===== config.mk =====
export PLATFORM = asap7
export DESIGN_NAME = acc_requant
export DESIGN_NICKNAME = d
export VERILOG_FILES = /design/src/rtl/acc_requant_pkg.sv /design/src/rtl/acc_requant_sat_round.sv /design/src/rtl/acc_requant.sv
export SDC_FILE = /design/constraint.sdc
export NUM_CORES = 1
export LEC_CHECK = 0
export CORE_ASPECT_RATIO = 0.9
export CORE_MARGIN = 1.5
export CORE_UTILIZATION = 51
export CORNER = BC
export DETAILED_ROUTE_END_ITERATION = 10
export DONT_BUFFER_PORTS = 1
export HOLD_SLACK_MARGIN = 2.0
export PLACE_DENSITY_LB_ADDON = 0.2
export SYNTH_ARGS = -nofsm -noshare
export SYNTH_HDL_FRONTEND = slang
export SYNTH_SLANG_ARGS = --single-unit

===== constraint.sdc =====
# times in ps, capacitances in fF
create_clock -name clk -period 600 [get_ports clk]
set_input_delay 150 -clock clk [delete_from_list [all_inputs] [get_ports clk]]
set_output_delay 150 -clock clk [all_outputs]
set_load 0.5 [all_outputs]

===== src/rtl/acc_requant_pkg.sv =====
`default_nettype none
// ============================================================================
//  Module   : acc_requant_pkg
//  Purpose  : Shared numeric-format constants for the accelerator datapath.
//             Holds the default operand width, the accumulator width and
//             the default Q-format fractional bit count.
//  Revision : 1.0  initial release
// ============================================================================
package acc_requant_pkg;

    localparam int BITWIDTH_DEFAULT  = 8;
    localparam int ACC_WIDTH         = 2 * BITWIDTH_DEFAULT;
    localparam int FRAC_BITS_DEFAULT = 4;

    // Width of acc + bias with one guard bit so the sum can never overflow.
    function automatic int sum_width(input int bitwidth);
        return 2 * bitwidth + 1;
    endfunction

endpackage
`default_nettype wire


===== src/rtl/acc_requant_sat_round.sv =====
`default_nettype none
// ============================================================================
//  Module   : sat_round
//  Purpose  : Combinational round / ReLU / saturate of a biased accumulator.
//  Ports    : sum  - signed (2*BITWIDTH+1)-bit biased accumulator
//             q    - signed BITWIDTH-bit requantized activation
//             sat  - result was clipped to the representable range
//  Revision : 1.0  initial release
// ============================================================================
module sat_round
    import acc_requant_pkg::*;
#(
    parameter int BITWIDTH  = BITWIDTH_DEFAULT,
    parameter int FRAC_BITS = FRAC_BITS_DEFAULT,
    parameter int RELU_EN   = 1
) (
    input  logic signed [2*BITWIDTH:0]  sum,
    output logic        [BITWIDTH-1:0]  q,
    output logic                        sat
);

    localparam int SW = sum_width(BITWIDTH);
    // One extra bit so adding the rounding constant cannot overflow.
    localparam int EW = SW + 1;

    localparam logic        [EW-1:0] ONE   = {{(EW-1){1'b0}}, 1'b1};
    // 2^(FRAC_BITS-1), or zero when FRAC_BITS == 0.
    localparam logic        [EW-1:0] ROUND = (ONE << FRAC_BITS) >> 1;
    localparam logic signed [EW-1:0] MAXV  = {{(EW-BITWIDTH+1){1'b0}}, {(BITWIDTH-1){1'b1}}};
    localparam logic signed [EW-1:0] MINV  = {{(EW-BITWIDTH+1){1'b1}}, {(BITWIDTH-1){1'b0}}};

    logic signed [EW-1:0] w_ext;
    logic signed [EW-1:0] w_r;

    always_comb begin
        w_ext = {sum[SW-1], sum} + ROUND;
        w_r   = w_ext >>> FRAC_BITS;
        q     = w_r[BITWIDTH-1:0];
        sat   = 1'b0;
        if ((RELU_EN != 0) && w_r[EW-1]) begin
            // ReLU clamp is a normal result, not a saturation event.
            q = '0;
        end else if (w_r > MAXV) begin
            q   = MAXV[BITWIDTH-1:0];
            sat = 1'b1;
        end else if (w_r < MINV) begin
            q   = MINV[BITWIDTH-1:0];
            sat = 1'b1;
        end
    end

endmodule
`default_nettype wire


===== src/rtl/acc_requant.sv =====
`default_nettype none
// ============================================================================
//  Module   : acc_requant
//  Purpose  : Two-stage valid/ready pipeline: add bias, then round, ReLU and
//             saturate the accumulator down to a BITWIDTH activation.
//  Ports    : clk, reset                 - clock, synchronous active-high reset
//             in_valid/in_ready          - input handshake
//             in_acc, in_bias            - signed 2*BITWIDTH operands
//             out_valid/out_ready, out_q - output handshake and activation
//             sat_count                  - saturated results delivered (sticky max)
//             busy                       - any stage holds data
//  Revision : 1.0  initial release
// ============================================================================
module acc_requant
    import acc_requant_pkg::*;
#(
    parameter int BITWIDTH  = BITWIDTH_DEFAULT,
    parameter int FRAC_BITS = FRAC_BITS_DEFAULT,
    parameter int RELU_EN   = 1
) (
    input  logic                         clk,
    input  logic                         reset,
    input  logic                         in_valid,
    output logic                         in_ready,
    input  logic signed [2*BITWIDTH-1:0] in_acc,
    input  logic signed [2*BITWIDTH-1:0] in_bias,
    output logic                         out_valid,
    input  logic                         out_ready,
    output logic        [BITWIDTH-1:0]   out_q,
    output logic        [15:0]           sat_count,
    output logic                         busy
);

    localparam int SW = sum_width(BITWIDTH);

    logic                 r_s1_valid;
    logic signed [SW-1:0] r_s1_sum;
    logic                 r_s2_valid;
    logic [BITWIDTH-1:0]  r_s2_q;
    logic                 r_s2_sat;
    logic [15:0]          r_sat_count;

    logic                 w_s2_adv;
    logic                 w_s1_adv;
    logic                 w_out_fire;
    logic signed [SW-1:0] w_sum;
    logic [BITWIDTH-1:0]  w_q;
    logic                 w_sat;

    // Stage-to-stage advance depends only on downstream state and out_ready,
    // so in_ready never sees in_valid.
    assign w_out_fire = r_s2_valid & out_ready;
    assign w_s2_adv   = ~r_s2_valid | out_ready;
    assign w_s1_adv   = ~r_s1_valid | w_s2_adv;
    assign w_sum      = {in_acc[2*BITWIDTH-1], in_acc} + {in_bias[2*BITWIDTH-1], in_bias};

    sat_round #(
        .BITWIDTH  (BITWIDTH),
        .FRAC_BITS (FRAC_BITS),
        .RELU_EN   (RELU_EN)
    ) u_sat_round (
        .sum (r_s1_sum),
        .q   (w_q),
        .sat (w_sat)
    );

    always_ff @(posedge clk) begin
        if (reset) begin
            r_s1_valid  <= 1'b0;
            r_s1_sum    <= '0;
            r_s2_valid  <= 1'b0;
            r_s2_q      <= '0;
            r_s2_sat    <= 1'b0;
            r_sat_count <= '0;
        end else begin
            if (w_s2_adv) begin
                r_s2_valid <= r_s1_valid;
                if (r_s1_valid) begin
                    r_s2_q   <= w_q;
                    r_s2_sat <= w_sat;
                end
            end
            if (w_s1_adv) begin
                r_s1_valid <= in_valid;
                if (in_valid) begin
                    r_s1_sum <= w_sum;
                end
            end
            if (w_out_fire && r_s2_sat && (r_sat_count != 16'hFFFF)) begin
                r_sat_count <= r_sat_count + 16'd1;
            end
        end
    end

    assign in_ready  = w_s1_adv;
    assign out_valid = r_s2_valid;
    assign out_q     = r_s2_q;
    assign sat_count = r_sat_count;
    assign busy      = r_s1_valid | r_s2_valid;

endmodule
`default_nettype wire


Word-level counts from Yosys, hierarchy flattened
Cells that the tools add are included.
W data, S select, Z words.
{ "word_totals": {"reg_bits": 44, "in_bits": 36, "out_inout_bits": 27} }
{ "op_classes": {"addsub": 3, "n_lt_le_gt_ge": 2, "eq_ne": 1, "muxes": 6, "n_bitwise": 6, "reduce_logical": 4} }
{ "op_table": {"columns": ["op", "n"], "rows": [
  ["$mux W8", 3],
  ["$add A17 B5 Y18 const B", 1],
  ["$add A16 B16 Y17", 1],
  ["$add A16 B1 Y16 const B", 1],
  ["$ne A16 B16 Y1 const B", 1],
  ["$gt A14 B8 Y1 const B", 1],
  ["$lt A14 B8 Y1 const B", 1],
  ["$reduce_and A2 Y1", 2],
  ["$mux W1", 3],
  ["$or A1 B1 Y1", 3],
  ["$logic_and A1 B1 Y1", 2],
  ["$not A1 Y1", 2],
  ["$and A1 B1 Y1", 1]
]} }

Depth between registers and ports, before layout
Gate-level depths: netlist (run 1).
{ "depth": {"depth_word": 5, "ltp_mapped": 9, "mapped_depth_nobuf": 9} }

Modules after synthesis
Synthesis (run 1) repeated with hierarchy kept, for this count alone.
{ "hier_totals": {"hier_cells": 355, "hier_area_um2": 44.644} }
{ "by_module_without_submodules": {"columns": ["module", "n_inst", "cells_per_inst", "area_each_um2", "seq_area_each_um2"], "rows": [
  ["acc_requant", 1, 323, 41.116, 12.830],
  ["sat_round", 1, 32, 3.528, 0.000]
]} }

Least setup slack after synthesis (run 1)
No wires, ideal clock.
{ "synth_path": {"path_type": "input -> register", "start": "input port in_bias[5]", "end": "register r_s1_sum[15]", "setup_time_ps": 15.2, "arrival_ps": 333.0, "required_time_ps": 584.8, "path_slack_ps": 251.8, "stages": 9, "path_buffers": 0, "cell_sequence": "XOR2x2 AND4x1 AO32x1 OA31x2 OR2x2 AO21x1 FAx1 INVx1 OA211x2"} }
{ "synth_via": {"elab_chain_cells": 1} }
{ "synth_rtl": {"columns": ["element", "line_no", "source"], "rows": [
  ["start, declared", "acc_requant.sv:26", "input logic signed [2*BITWIDTH-1:0] in_bias,"],
  ["$add A16 B16 Y17", "acc_requant.sv:55", "assign w_sum = {in_acc[2*BITWIDTH-1], in_acc} + {in_bias[2*BITWIDTH-1], in_bias};"],
  ["end signal, assigned", "acc_requant.sv:86", "r_s1_sum <= w_sum;"],
  ["end, declared", "acc_requant.sv:37", "logic signed [SW-1:0] r_s1_sum;"]
]} }
No other way between the ends.
A chain may end at the register's enable or synchronous reset.

Worst setup path in the final report (run 1)
{ "layout_path": {"start": "input port out_ready", "end": "output port in_ready"} }
{ "layout_via": {"elab_chain_cells": 2} }
{ "layout_rtl": {"columns": ["element", "line_no", "source"], "rows": [
  ["start, declared", "acc_requant.sv:28", "input logic out_ready,"],
  ["$or A1 B1 Y1", "acc_requant.sv:53", "assign w_s2_adv = ~r_s2_valid | out_ready;"],
  ["$or A1 B1 Y1", "acc_requant.sv:54", "assign w_s1_adv = ~r_s1_valid | w_s2_adv;"],
  ["end, declared", "acc_requant.sv:24", "output logic in_ready,"]
]} }
No other way between the ends.

==> results of run 1 <==
final cells by class:
type | instances | area (µm²)
fill | 435 | 33.87
multi-input combinational | 226 | 25.40
sequential | 40 | 11.66
inverter | 42 | 1.837
tap | 60 | 1.750
clock buffer | 7 | 0.5978
clock inverter | 1 | 0.07290
tie | 1 | 0.04374
cells by family after synthesis:
group	share of synthesized area, %
AND/OR/NAND/NOR	27.70
XOR/XNOR	11.27
other	0.1098
adder cells (fa/ha/maj)	4.135
flip-flops	29.27
AO/OA/AOI/OAI	20.64
buffers and inverters	6.879
through the flow:
step,area [µm²],worst slack (ps)
final,41.36,264.4
after detailed placement,40.69,244.5
after floorplan,39.85,251.8
after global placement,40.69,245.6
after global routing,41.36,263.2
after CTS,41.36,264.1
metal layers:
layer  up-vias  share of wire, %  routed length, µm  GRT usage, %
M1        1092                 -                  -             -
M2        1387                38                268         13.22
M3         142                43                302         11.48
M4          31                13                 94         3.453
M5           0               5.5                 39         2.200
M6           0                 0                  0             0
M7           -                 0                  0             0
state kept, by name (all words and copies together) (netlist names):
| name | count |
|---|---|
| sat_count | 16 |
| r_s1_sum | 14 |
| out_valid | 1 |
| r_s1_valid | 1 |
| out_q | 7 |
| r_s2_sat | 1 |
cell usage after synthesis, types with 7 or more instances:
library cell  count
AND2x2           22
XNOR2x2          12
OA211x2          16
DFFHQNx1         40
OR3x1            14
AND3x1           23
XOR2x2           16
AO21x1           10
NOR2x1            9
OR4x1             7
OA21x2           12
MAJx2            11
NAND2x1          16
OR2x2             7
BUFx2             8
AOI21x1           8
INVx1            42
OAI21x1           9
where the power goes:
part / switching, mW / total (mW) / internal (mW)
combinational: 0.0252 / 0.0587 / 0.0334
sequential: 0.00620 / 0.115 / 0.108
clock: 0.0342 / 0.0544 / 0.0202
worst paths after layout:
path / endpoint / slack (ps)
min: sat_count[15]$_SDFFE_PP0P_ / 39
max reg2reg: r_s1_sum[13]$_SDFFE_PP0P_ / 353
max: in_ready / 264
min reg2reg: sat_count[15]$_SDFFE_PP0P_ / 39
==> Implementation_results.wiki, run 1 <==
{| class="wikitable"
! Metric !! Value
|-
| Worst-Margin Slew || 153.3 ps
|-
| Via density || 7.034
|-
| Largest net degree at the start of global routing || 31
|-
| Full die area || 140.2 µm²
|-
| Initial drt markers || 73
|-
| Data arrival, critical path || ~190 ps
|-
| Via count || 2652
|-
| Hold depth || 1
|-
| Post-DP HPWL || 566.5 µm
|-
| Die Span X || 12.32 µm
|-
| Total number of placement rows || 30
|-
| # Max-Cap Violations || 0
|-
| Delay of the slowest cell on the worst path || 35 ps
|-
| Worst Setup Path Type || primary input to primary output
|-
| CP Depth || 1
|-
| Nets@finish || 353
|-
| Pins over their slew limit || 0
|-
| Fin cells || 377
|-
| Fraction of the yosys area taken by sequential cells || around 30%
|-
| Count of boundary I/O pins || 63
|-
| Flop and latch count out of synthesis || 40
|-
| Area fraction of the dominant cell type after synthesis || 29.27%
|-
| Number of sinks on the clock net || 40
|-
| Worst setup path start || out_ready
|-
| Most frequently used flop master after synthesis || DFFHQNx1
|-
| Crit path time final || 335.6 ps
|-
| Effective utilization at floorplan || 52.96%
|-
| Power density over the cells || 5505 nW/µm²
|-
| Fraction of registers with async set/reset || 0%
|-
| Latest clock arrival within the worst-skew pair || between 30 and 40 ps
|-
| Total routed wirelength || 703 µm
|-
| Clock edge transition at the registers on the reported setup and hold paths || 27 ps
|-
| Critical path launch point type || primary input
|-
| CP endpoint kind || primary output
|-
| Area of the mapped netlist || ~40 µm²
|-
| Net count after synthesis || about 360
|-
| DRT antenna net count || 0
|-
| Final setup TNS || 0 ps
|-
| Count of port buffers added during placement || 0
|-
| Relative max-transition margin || 52.08%
|-
| Slowest cell on crit path || OR3x1
|-
| Root buf cell || BUFx2
|-
| YS warnings || 1
|-
| Path category of the worst min-delay check || flop to flop
|-
| Fin crit share || 55.93%
|-
| Beginning of the worst hold path || sat_count[15]$_SDFFE_PP0P_
|-
| Via count of the first global-routing pass || 2517
|-
| Crit path required time || 450 ps
|-
| Number of inserted diodes || 0
|-
| Area growth, synth to finish || 3.806%
|-
| Worst-path fanout max || 6
|-
| Buffer depth of the longest clock path || 2
|-
| Count of final hold-check violations || 0
|-
| Cts hold-fix bufs || 0
|-
| Average size of a mapped cell || 0.1245 µm²
|-
| Buf+Inv Stages, Crit Path || 0
|-
| Die height || around 11 µm
|-
| Fmax achieved || 2980 MHz
|-
| Number of setup violations in the final report || 0
|-
| Worst Reg-to-Reg Cells || 6
|-
| Ranking of synthesized cells by area || DFFHQNx1, XOR2x2, AND3x1, AND2x2, XNOR2x2
|-
| Wire length of the first global-routing pass || 1.139 mm
|-
| CTS tree || done
|-
| Cell family with most CP delay || simple AND/OR/NAND/NOR gates
|-
| Skew final || approximately 3.6 ps
|-
| Placeable core region || 75.23 µm²
|-
| Peak supply drop || between 1 and 1.5 mV
|-
| Global router's overall resource usage || 6.182%
|-
| Number of library cell types mapped by synthesis || 39
|-
| Total gr overflow || 0
|-
| Start of the worst register-to-register path || out_valid$_SDFFE_PP0P_
|-
| Cells after DPL || 369
|-
| Leakage power figure || 26.73 nW
|-
| Total power || 0.2277 mW
|-
| Status || completed
|-
| CTS H-tree lvls || 2
|-
| Final core utilization || 54.98%
|-
| Cell type with the largest total area after synthesis || DFFHQNx1
|-
| Average wire per cell in the routed design || 1.865 µm
|-
| Worst slack on hold paths || ~39 ps
|-
| First-pass DRT Iterations || 2
|-
| Number of CTS-inserted buffers || 5
|-
| Commonest cells after routing, fill and taps aside || INVx1, DFFHQNx1, AND3x1, AND2x2
|-
| Count of mapped cells out of synthesis || 320
|-
| Post-CTS Repair Setup Buffers || 0
|-
| RD Place Congestion || slightly above 0.5
|-
| Setup repair after global routing missed its margin || no
|-
| Commonest non-fill, non-tap cell in the layout || INVx1
|-
| Post-CTS Resized || 0
|-
| Proportion of layout cells with a drive suffix above 1 || a little over a third
|-
| Crit path cell chain || OR3x1
|-
| Drc violations || 0
|}
(Power assumes the default switching activity.)
==> run 2, diff against run 1 <==
Clock period 600 ps to 340 ps, I/O delays scaled along.
==> run 2 against run 1 <==
  * Core utilization grew 0.48 points
  * Critical path depth up 8
  * Routed wire length grew 0.57%
  * Worst setup slack got worse by 170 ps
  * Highest routed layer unchanged
  * First-iteration DRC count up 19%
  * Via count shrank 1.5%
  * Largest power group unchanged
==> Implementation_results.wiki, run 2 (synthesis gave the netlist of run 1 again) <==
{| class="wikitable"
! Metric !! Value
|-
| Fin crit share || between 70 and 80%
|-
| Fmax achieved || 4070 MHz
|-
| Post-CTS Resized || 0
|-
| Via count || roughly 2600
|-
| Net load switching power || 0.1152 mW
|-
| Wire length of the first global-routing pass || 1.156 mm
|-
| Total gr overflow || 0
|-
| Latest clock arrival within the worst-skew pair || 40 ps
|-
| Worst-Margin Slew || 152.1 ps
|-
| GR M4 Demand/Resource || about 3.7%
|-
| Status || completed
|-
| Drc violations || 0
|-
| Die Span X || around 12 µm
|-
| CP Depth || 9
|-
| Number of CTS-inserted buffers || 5
|-
| Buf+Inv Stages, Crit Path || 1
|-
| # Max-Cap Violations || 0
|-
| Total number of placement rows || 30
|-
| RD Place Congestion || 0.5070
|-
| Placeable core region || 75.23 µm²
|-
| Root buf cell || BUFx2
|-
| Count of final hold-check violations || 0
|-
| Via density || 6.910
|-
| Post-CTS Repair Setup Buffers || 0
|-
| Crit path cell chain || XOR2x2, AND4x1, AO32x1, OA31x2, OR2x2, AO21x1, FAx1, INVx1, OA211x2
|-
| Sequential share of power || 46.8%
|-
| Slowest cell on crit path || FAx1
|-
| Commonest non-fill, non-tap cell in the layout || INVx1
|-
| Fraction of M2 tracks used by global routing || 12.70%
|-
| Die height || roughly 11 µm
|-
| Skew final || roughly 3.8 ps
|-
| Count of port buffers added during placement || 0
|-
| Layout Cell Area excl Fill || 41.73 µm²
|-
| Initial drt markers || 87
|-
| Clock edge transition at the registers on the reported setup and hold paths || about 27 ps
|-
| Part of the power in combinational logic || 23.9%
|-
| Average wire per cell in the routed design || 1.870 µm
|-
| Peak supply drop || 2.607 mV
|-
| Leakage power figure || ~27 nW
|-
| Power density over the cells || 10360 nW/µm²
|-
| Full die area || 140.2 µm²
|-
| CP endpoint kind || flop
|-
| Total routed wirelength || 707 µm
|-
| Path category of the worst min-delay check || flop to flop
|-
| Worst-path fanout max || 6
|-
| Number of inserted diodes || 0
|-
| Crit path required time || between 300 and 400 ps
|-
| Number of setup violations in the final report || 0
|-
| Buffer depth of the longest clock path || 2
|-
| Global router's overall resource usage || between 6 and 7%
|-
| Largest net degree at the start of global routing || 31
|-
| Setup repair after global routing missed its margin || no
|-
| Count of boundary I/O pins || between 60 and 70
|-
| End point of the critical path || r_s1_sum[15]$_SDFFE_PP0P_
|-
| Commonest cells after routing, fill and taps aside || INVx1, DFFHQNx1, AND3x1, AND2x2
|-
| Proportion of layout cells with a drive suffix above 1 || a little over a third
|-
| Power share of the clock group || 29.3%
|-
| Area of placed instances || 40.78 µm²
|-
| Pins over their slew limit || 0
|-
| Effective utilization at floorplan || between 50% and 60%
|-
| Nets@finish || roughly 350
|-
| Endpoint of the most critical register-to-register path || out_q[3]$_SDFFE_PP0P_
|-
| Critical path launch point type || primary input
|-
| Post-DP HPWL || 564.2 µm
|-
| Start of the worst register-to-register path || r_s1_sum[4]$_SDFFE_PP0P_
|-
| Worst slack on hold paths || 39.17 ps
|-
| Share of total power consumed by net switching || 26.66%
|-
| Beginning of the worst hold path || sat_count[15]$_SDFFE_PP0P_
|-
| CTS tree || done
|-
| Layer with the highest usage || M2
|-
| Number of flip-flops under the largest register name || 16
|-
| Reg2reg setup slack || approximately 110 ps
|-
| Final setup TNS || 0 ps
|-
| CTS H-tree lvls || 2
|-
| Fill cell instance count of the final layout || 426
|-
| Crit path time final || 245.7 ps
|-
| Delay of the slowest cell on the worst path || 29 ps
|-
| Area growth, synth to finish || 4.721%
|-
| P_int || 0.3169 mW
|-
| Worst Reg-to-Reg Cells || 5
|-
| Cell family with most CP delay || compound AO/OA/AOI/OAI gates
|-
| DRT antenna net count || 0
|-
| First-pass DRT Iterations || 2
|-
| Cts hold-fix bufs || 0
|-
| Relative max-transition margin || 52.47%
|-
| Data arrival, critical path || 277 ps
|-
| GRT M3 Usage || 12.15%
|-
| Worst setup path start || in_bias[5]
|-
| Via count of the first global-routing pass || 2564
|-
| Worst Setup Path Type || primary input to flop
|-
| Number of sinks on the clock net || 40
|}
## run 2: cell types whose count changed in the layout (fill, tap and decap cells not counted), sizes merged
cell  delta
BUF      +2
INV      -1
## run 2: layout make-up
class	instances	area (µm²)	share of cell area, %
Sequential cell	40	11.66	27.95
Clock buffer	8	0.9477	2.271
Multi-Input combinational cell	226	25.40	60.87
Timing Repair Buffer	1	0.08748	0.2096
Tap cell	60	1.750	4.193
Tie cell	1	0.04374	0.1048
Inverter	42	1.837	4.403
## run 2: per-layer routing
| layer | vias to the layer above | part of all wire, % | wire, µm |
|---|---|---|---|
| M5 | 0 | 4.8 | 34 |
| M2 | 1362 | 37 | 260 |
| M6 | 0 | 0 | 0 |
| M7 | - | 0 | 0 |
| M1 | 1094 | - | - |
| M3 | 126 | 45 | 319 |
| M4 | 30 | 13 | 92 |
## run 2: how the worst min path moves through the flow
stage / slack, ps / cells past startpoint / to
2_1_floorplan: 37 / 1 / sat_count[15]$_SDFFE_PP0P_
3_3_place_gp: 38 / 1 / sat_count[15]$_SDFFE_PP0P_
3_5_place_dp: 39 / 1 / sat_count[15]$_SDFFE_PP0P_
4_1_cts: 38 / 1 / out_q[4]$_SDFFE_PP0P_
5_1_grt: 37 / 1 / r_s1_valid$_SDFFE_PP0P_
6_report: 39 / 1 / sat_count[15]$_SDFFE_PP0P_
## run 2: per-stage QoR
stage / instances / worst slack (ps) / power [mW] / util [%]
global route: 378 / 90.27 / 0.4443 / 55.47
floorplan: 320 / 56.76 / 0.3087 / -
global placement: 370 / 50.58 / 0.3126 / 54.21
finish: 378 / 94.32 / 0.4321 / 55.47
detailed placement: 370 / 48.32 / 0.3131 / 54.21
CTS: 378 / 95.80 / 0.4336 / 55.47
## run 2: power by group through the flow
| stage | clock network (mW) | registers, mW | logic [mW] |
|---|---|---|---|
| final | 0.127 | 0.202 | 0.103 |
| after CTS | 0.127 | 0.202 | 0.104 |
| after floorplan | 0 | 0.208 | 0.101 |
| after detailed placement | 0 | 0.209 | 0.104 |
| after global routing | 0.133 | 0.203 | 0.108 |
| after global placement | 0 | 0.209 | 0.103 |
## run 2: worst reg2reg max path: cells and delay by family (launching register included)
kind | cells | stage delay [ps]
AOI/OAI and AO/OA | 2 | 85
and+or+nand+nor | 3 | 88
DFF | 1 | 52
==> run 3, diff against run 2 <==
Clock period 340 ps to 215 ps, I/O delays scaled along.
==> run 3 against run 2 <==
  * First-iteration DRC count shrank 9.2%
  * Via count is 6.6% higher
  * Largest cell class unchanged
  * Final area is 6.1% higher
  * Worst setup slack got worse by 86 ps
  * Clock power up 55%
  * Routed wire length is 1.8% higher
  * Largest power group unchanged
==> Implementation_results.wiki, run 3 (synthesis gave the netlist of run 1 again) <==
{| class="wikitable"
! Metric !! Value
|-
| RD Place Congestion || 0.5082
|-
| M4 wire len || ~110 µm
|-
| Via density || 6.860
|-
| Placeable core region || approximately 75 µm²
|-
| Worst-path fanout max || 4
|-
| CTS tree || done
|-
| Buffer depth of the longest clock path || 2
|-
| Post-DP HPWL || 597.8 µm
|-
| Final setup TNS || 0 ps
|-
| Delay of the slowest cell on the worst path || 46 ps
|-
| Status || completed
|-
| Wire length of the first global-routing pass || 1.194 mm
|-
| Data arrival, critical path || 238 ps
|-
| P_int || 0.5162 mW
|-
| Pins over their slew limit || 0
|-
| Total power || approximately 0.70 mW
|-
| Skew final || 3.383 ps
|-
| Leakage power figure || 30.15 nW
|-
| First-pass DRT Iterations || 2
|-
| Initial drt markers || 79
|-
| Die height || around 11 µm
|-
| Count of final hold-check violations || 0
|-
| Area taken by flip-flops and latches || 11.66 µm²
|-
| Drc violations || 0
|-
| Count of port buffers added during placement || 0
|-
| Average wire per cell in the routed design || 1.773 µm
|-
| Via count || 2785
|-
| Critical path launch point type || flop
|-
| Crit path cell chain || OR4x1, OR3x1, OR3x1, OR3x1, OR2x2, AOI21x1
|-
| CP endpoint kind || flop
|-
| CTS H-tree lvls || 2
|-
| M2 Routed Length || 256 µm
|-
| Fin crit share || 96.24%
|-
| Crit path time final || 206.9 ps
|-
| Worst Setup Path Type || flop to flop
|-
| Worst-case setup slack after placement || -34.49 ps
|-
| Post-route worst setup slack || 8.085 ps
|-
| Relative max-transition margin || 86.03%
|-
| Fmax achieved || 4833 MHz
|-
| Number of CTS-inserted buffers || 5
|-
| Fill cell instance count of the final layout || 428
|-
| Die Span X || 12.32 µm
|-
| Power share of the clock group || 28.2%
|-
| Full die area || roughly 140 µm²
|-
| Post-CTS Resized || 0
|-
| Number of setup violations in the final report || 0
|-
| Nets@finish || roughly 380
|-
| Number of sinks on the clock net || 40
|-
| Multi-input logic area || roughly 25 µm²
|-
| Commonest non-fill, non-tap cell in the layout || INVx1
|-
| Number of inserted diodes || 0
|-
| Sequential share of power || approximately 45%
|-
| Largest net degree at the start of global routing || 24
|-
| Slowest cell on crit path || DFFHQNx1
|-
| Number of flip-flops under the largest register name || 16
|-
| Power density over the cells || 15810 nW/µm²
|-
| Via count of the first global-routing pass || 2694
|-
| Count of boundary I/O pins || 63
|-
| Global router's overall resource usage || 6.505%
|-
| Path category of the worst min-delay check || primary input to flop
|-
| Clock edge transition at the registers on the reported setup and hold paths || about 27 ps
|-
| Total number of placement rows || 30
|-
| Root buf cell || BUFx2
|-
| Crit path required time || 246 ps
|-
| Total routed wirelength || about 720 µm
|-
| Part of the power in combinational logic || about a quarter
|-
| Worst slack on hold paths || 9.821 ps
|-
| Area growth, synth to finish || 11.16%
|-
| Cell seen most often among critical-path stages || OR3x1
|-
| Cts hold-fix bufs || 0
|-
| Commonest cells after routing, fill and taps aside || INVx1, DFFHQNx1, BUFx3, AND3x1, AND2x2
|-
| Peak supply drop || about 4.5 mV
|-
| Area of placed instances || 43.35 µm²
|-
| Total gr overflow || 0
|-
| Share of total power consumed by net switching || around a quarter
|-
| Net load switching power || 0.1840 mW
|-
| Effective utilization at floorplan || a little over half
|-
| Post-CTS Repair Setup Buffers || 0
|-
| Layout Cell Area excl Fill || roughly 44 µm²
|-
| DRT antenna net count || 0
|-
| # Max-Cap Violations || 0
|-
| Proportion of layout cells with a drive suffix above 1 || 41.33%
|-
| Setup repair after global routing missed its margin || no
|-
| Sum of M3 wire segment lengths after detailed routing || 316 µm
|-
| Worst-Margin Slew || 44.70 ps
|-
| Latest clock arrival within the worst-skew pair || about 40 ps
|}
## run 3: cell count changes in the layout (fill, tap and decap cells not counted), sizes merged
| cell | before | now |
|---|---|---|
| BUF | 9 | 37 |
## run 3: worst paths after layout
path / startpoint / depth (start not counted) / endpoint / slack (ps)
setup / recovery: sat_count[7]$_SDFFE_PP0P_ / 6 / sat_count[15]$_SDFFE_PP0P_ / 8
hold / removal: reset / 1 / sat_count[15]$_SDFFE_PP0P_ / 10
setup reg to reg: sat_count[7]$_SDFFE_PP0P_ / 6 / sat_count[15]$_SDFFE_PP0P_ / 8
hold reg to reg: sat_count[15]$_SDFFE_PP0P_ / 1 / sat_count[15]$_SDFFE_PP0P_ / 40
## run 3: power by group through the flow
stage	logic (mW)	clock network (mW)	registers [mW]
floorplan	0.159	0	0.329
global placement	0.186	0	0.328
detailed placement	0.187	0	0.328
CTS	0.187	0.199	0.317
global route	0.195	0.209	0.318
finish	0.186	0.197	0.317
## run 3: routing by layer
| metal | share of wire, % | up-vias | GRT usage [%] |
|---|---|---|---|
| M7 | 0 | - | 0 |
| M6 | 0 | 0 | 0 |
| M5 | 5.7 | 0 | 2.441 |
| M4 | 15 | 31 | 3.853 |
| M3 | 44 | 155 | 12.44 |
| M2 | 36 | 1449 | 13.18 |
| M1 | - | 1150 | - |
## run 3: through the flow
step / instances / utilization [%]
2_1_floorplan: 320 / -
3_3_place_gp: 398 / 57.62
3_5_place_dp: 398 / 57.62
4_1_cts: 406 / 58.88
5_1_grt: 406 / 58.88
6_report: 406 / 58.88
## run 3: area by class of cell
type                            instances  area share [%]
Timing Repair Buffer                   29           5.991
Multi-Input combinational cell        226           57.34
Clock buffer                            8           2.140
Tie cell                                1         0.09875
Inverter                               42           4.147
Tap cell                               60           3.950
Sequential cell                        40           26.33
## run 3: critical path, delay by kind of cell (launching register included)
family	cells	cell delay, ps
compound gates	1	9
flops	1	46
simple gates	5	143
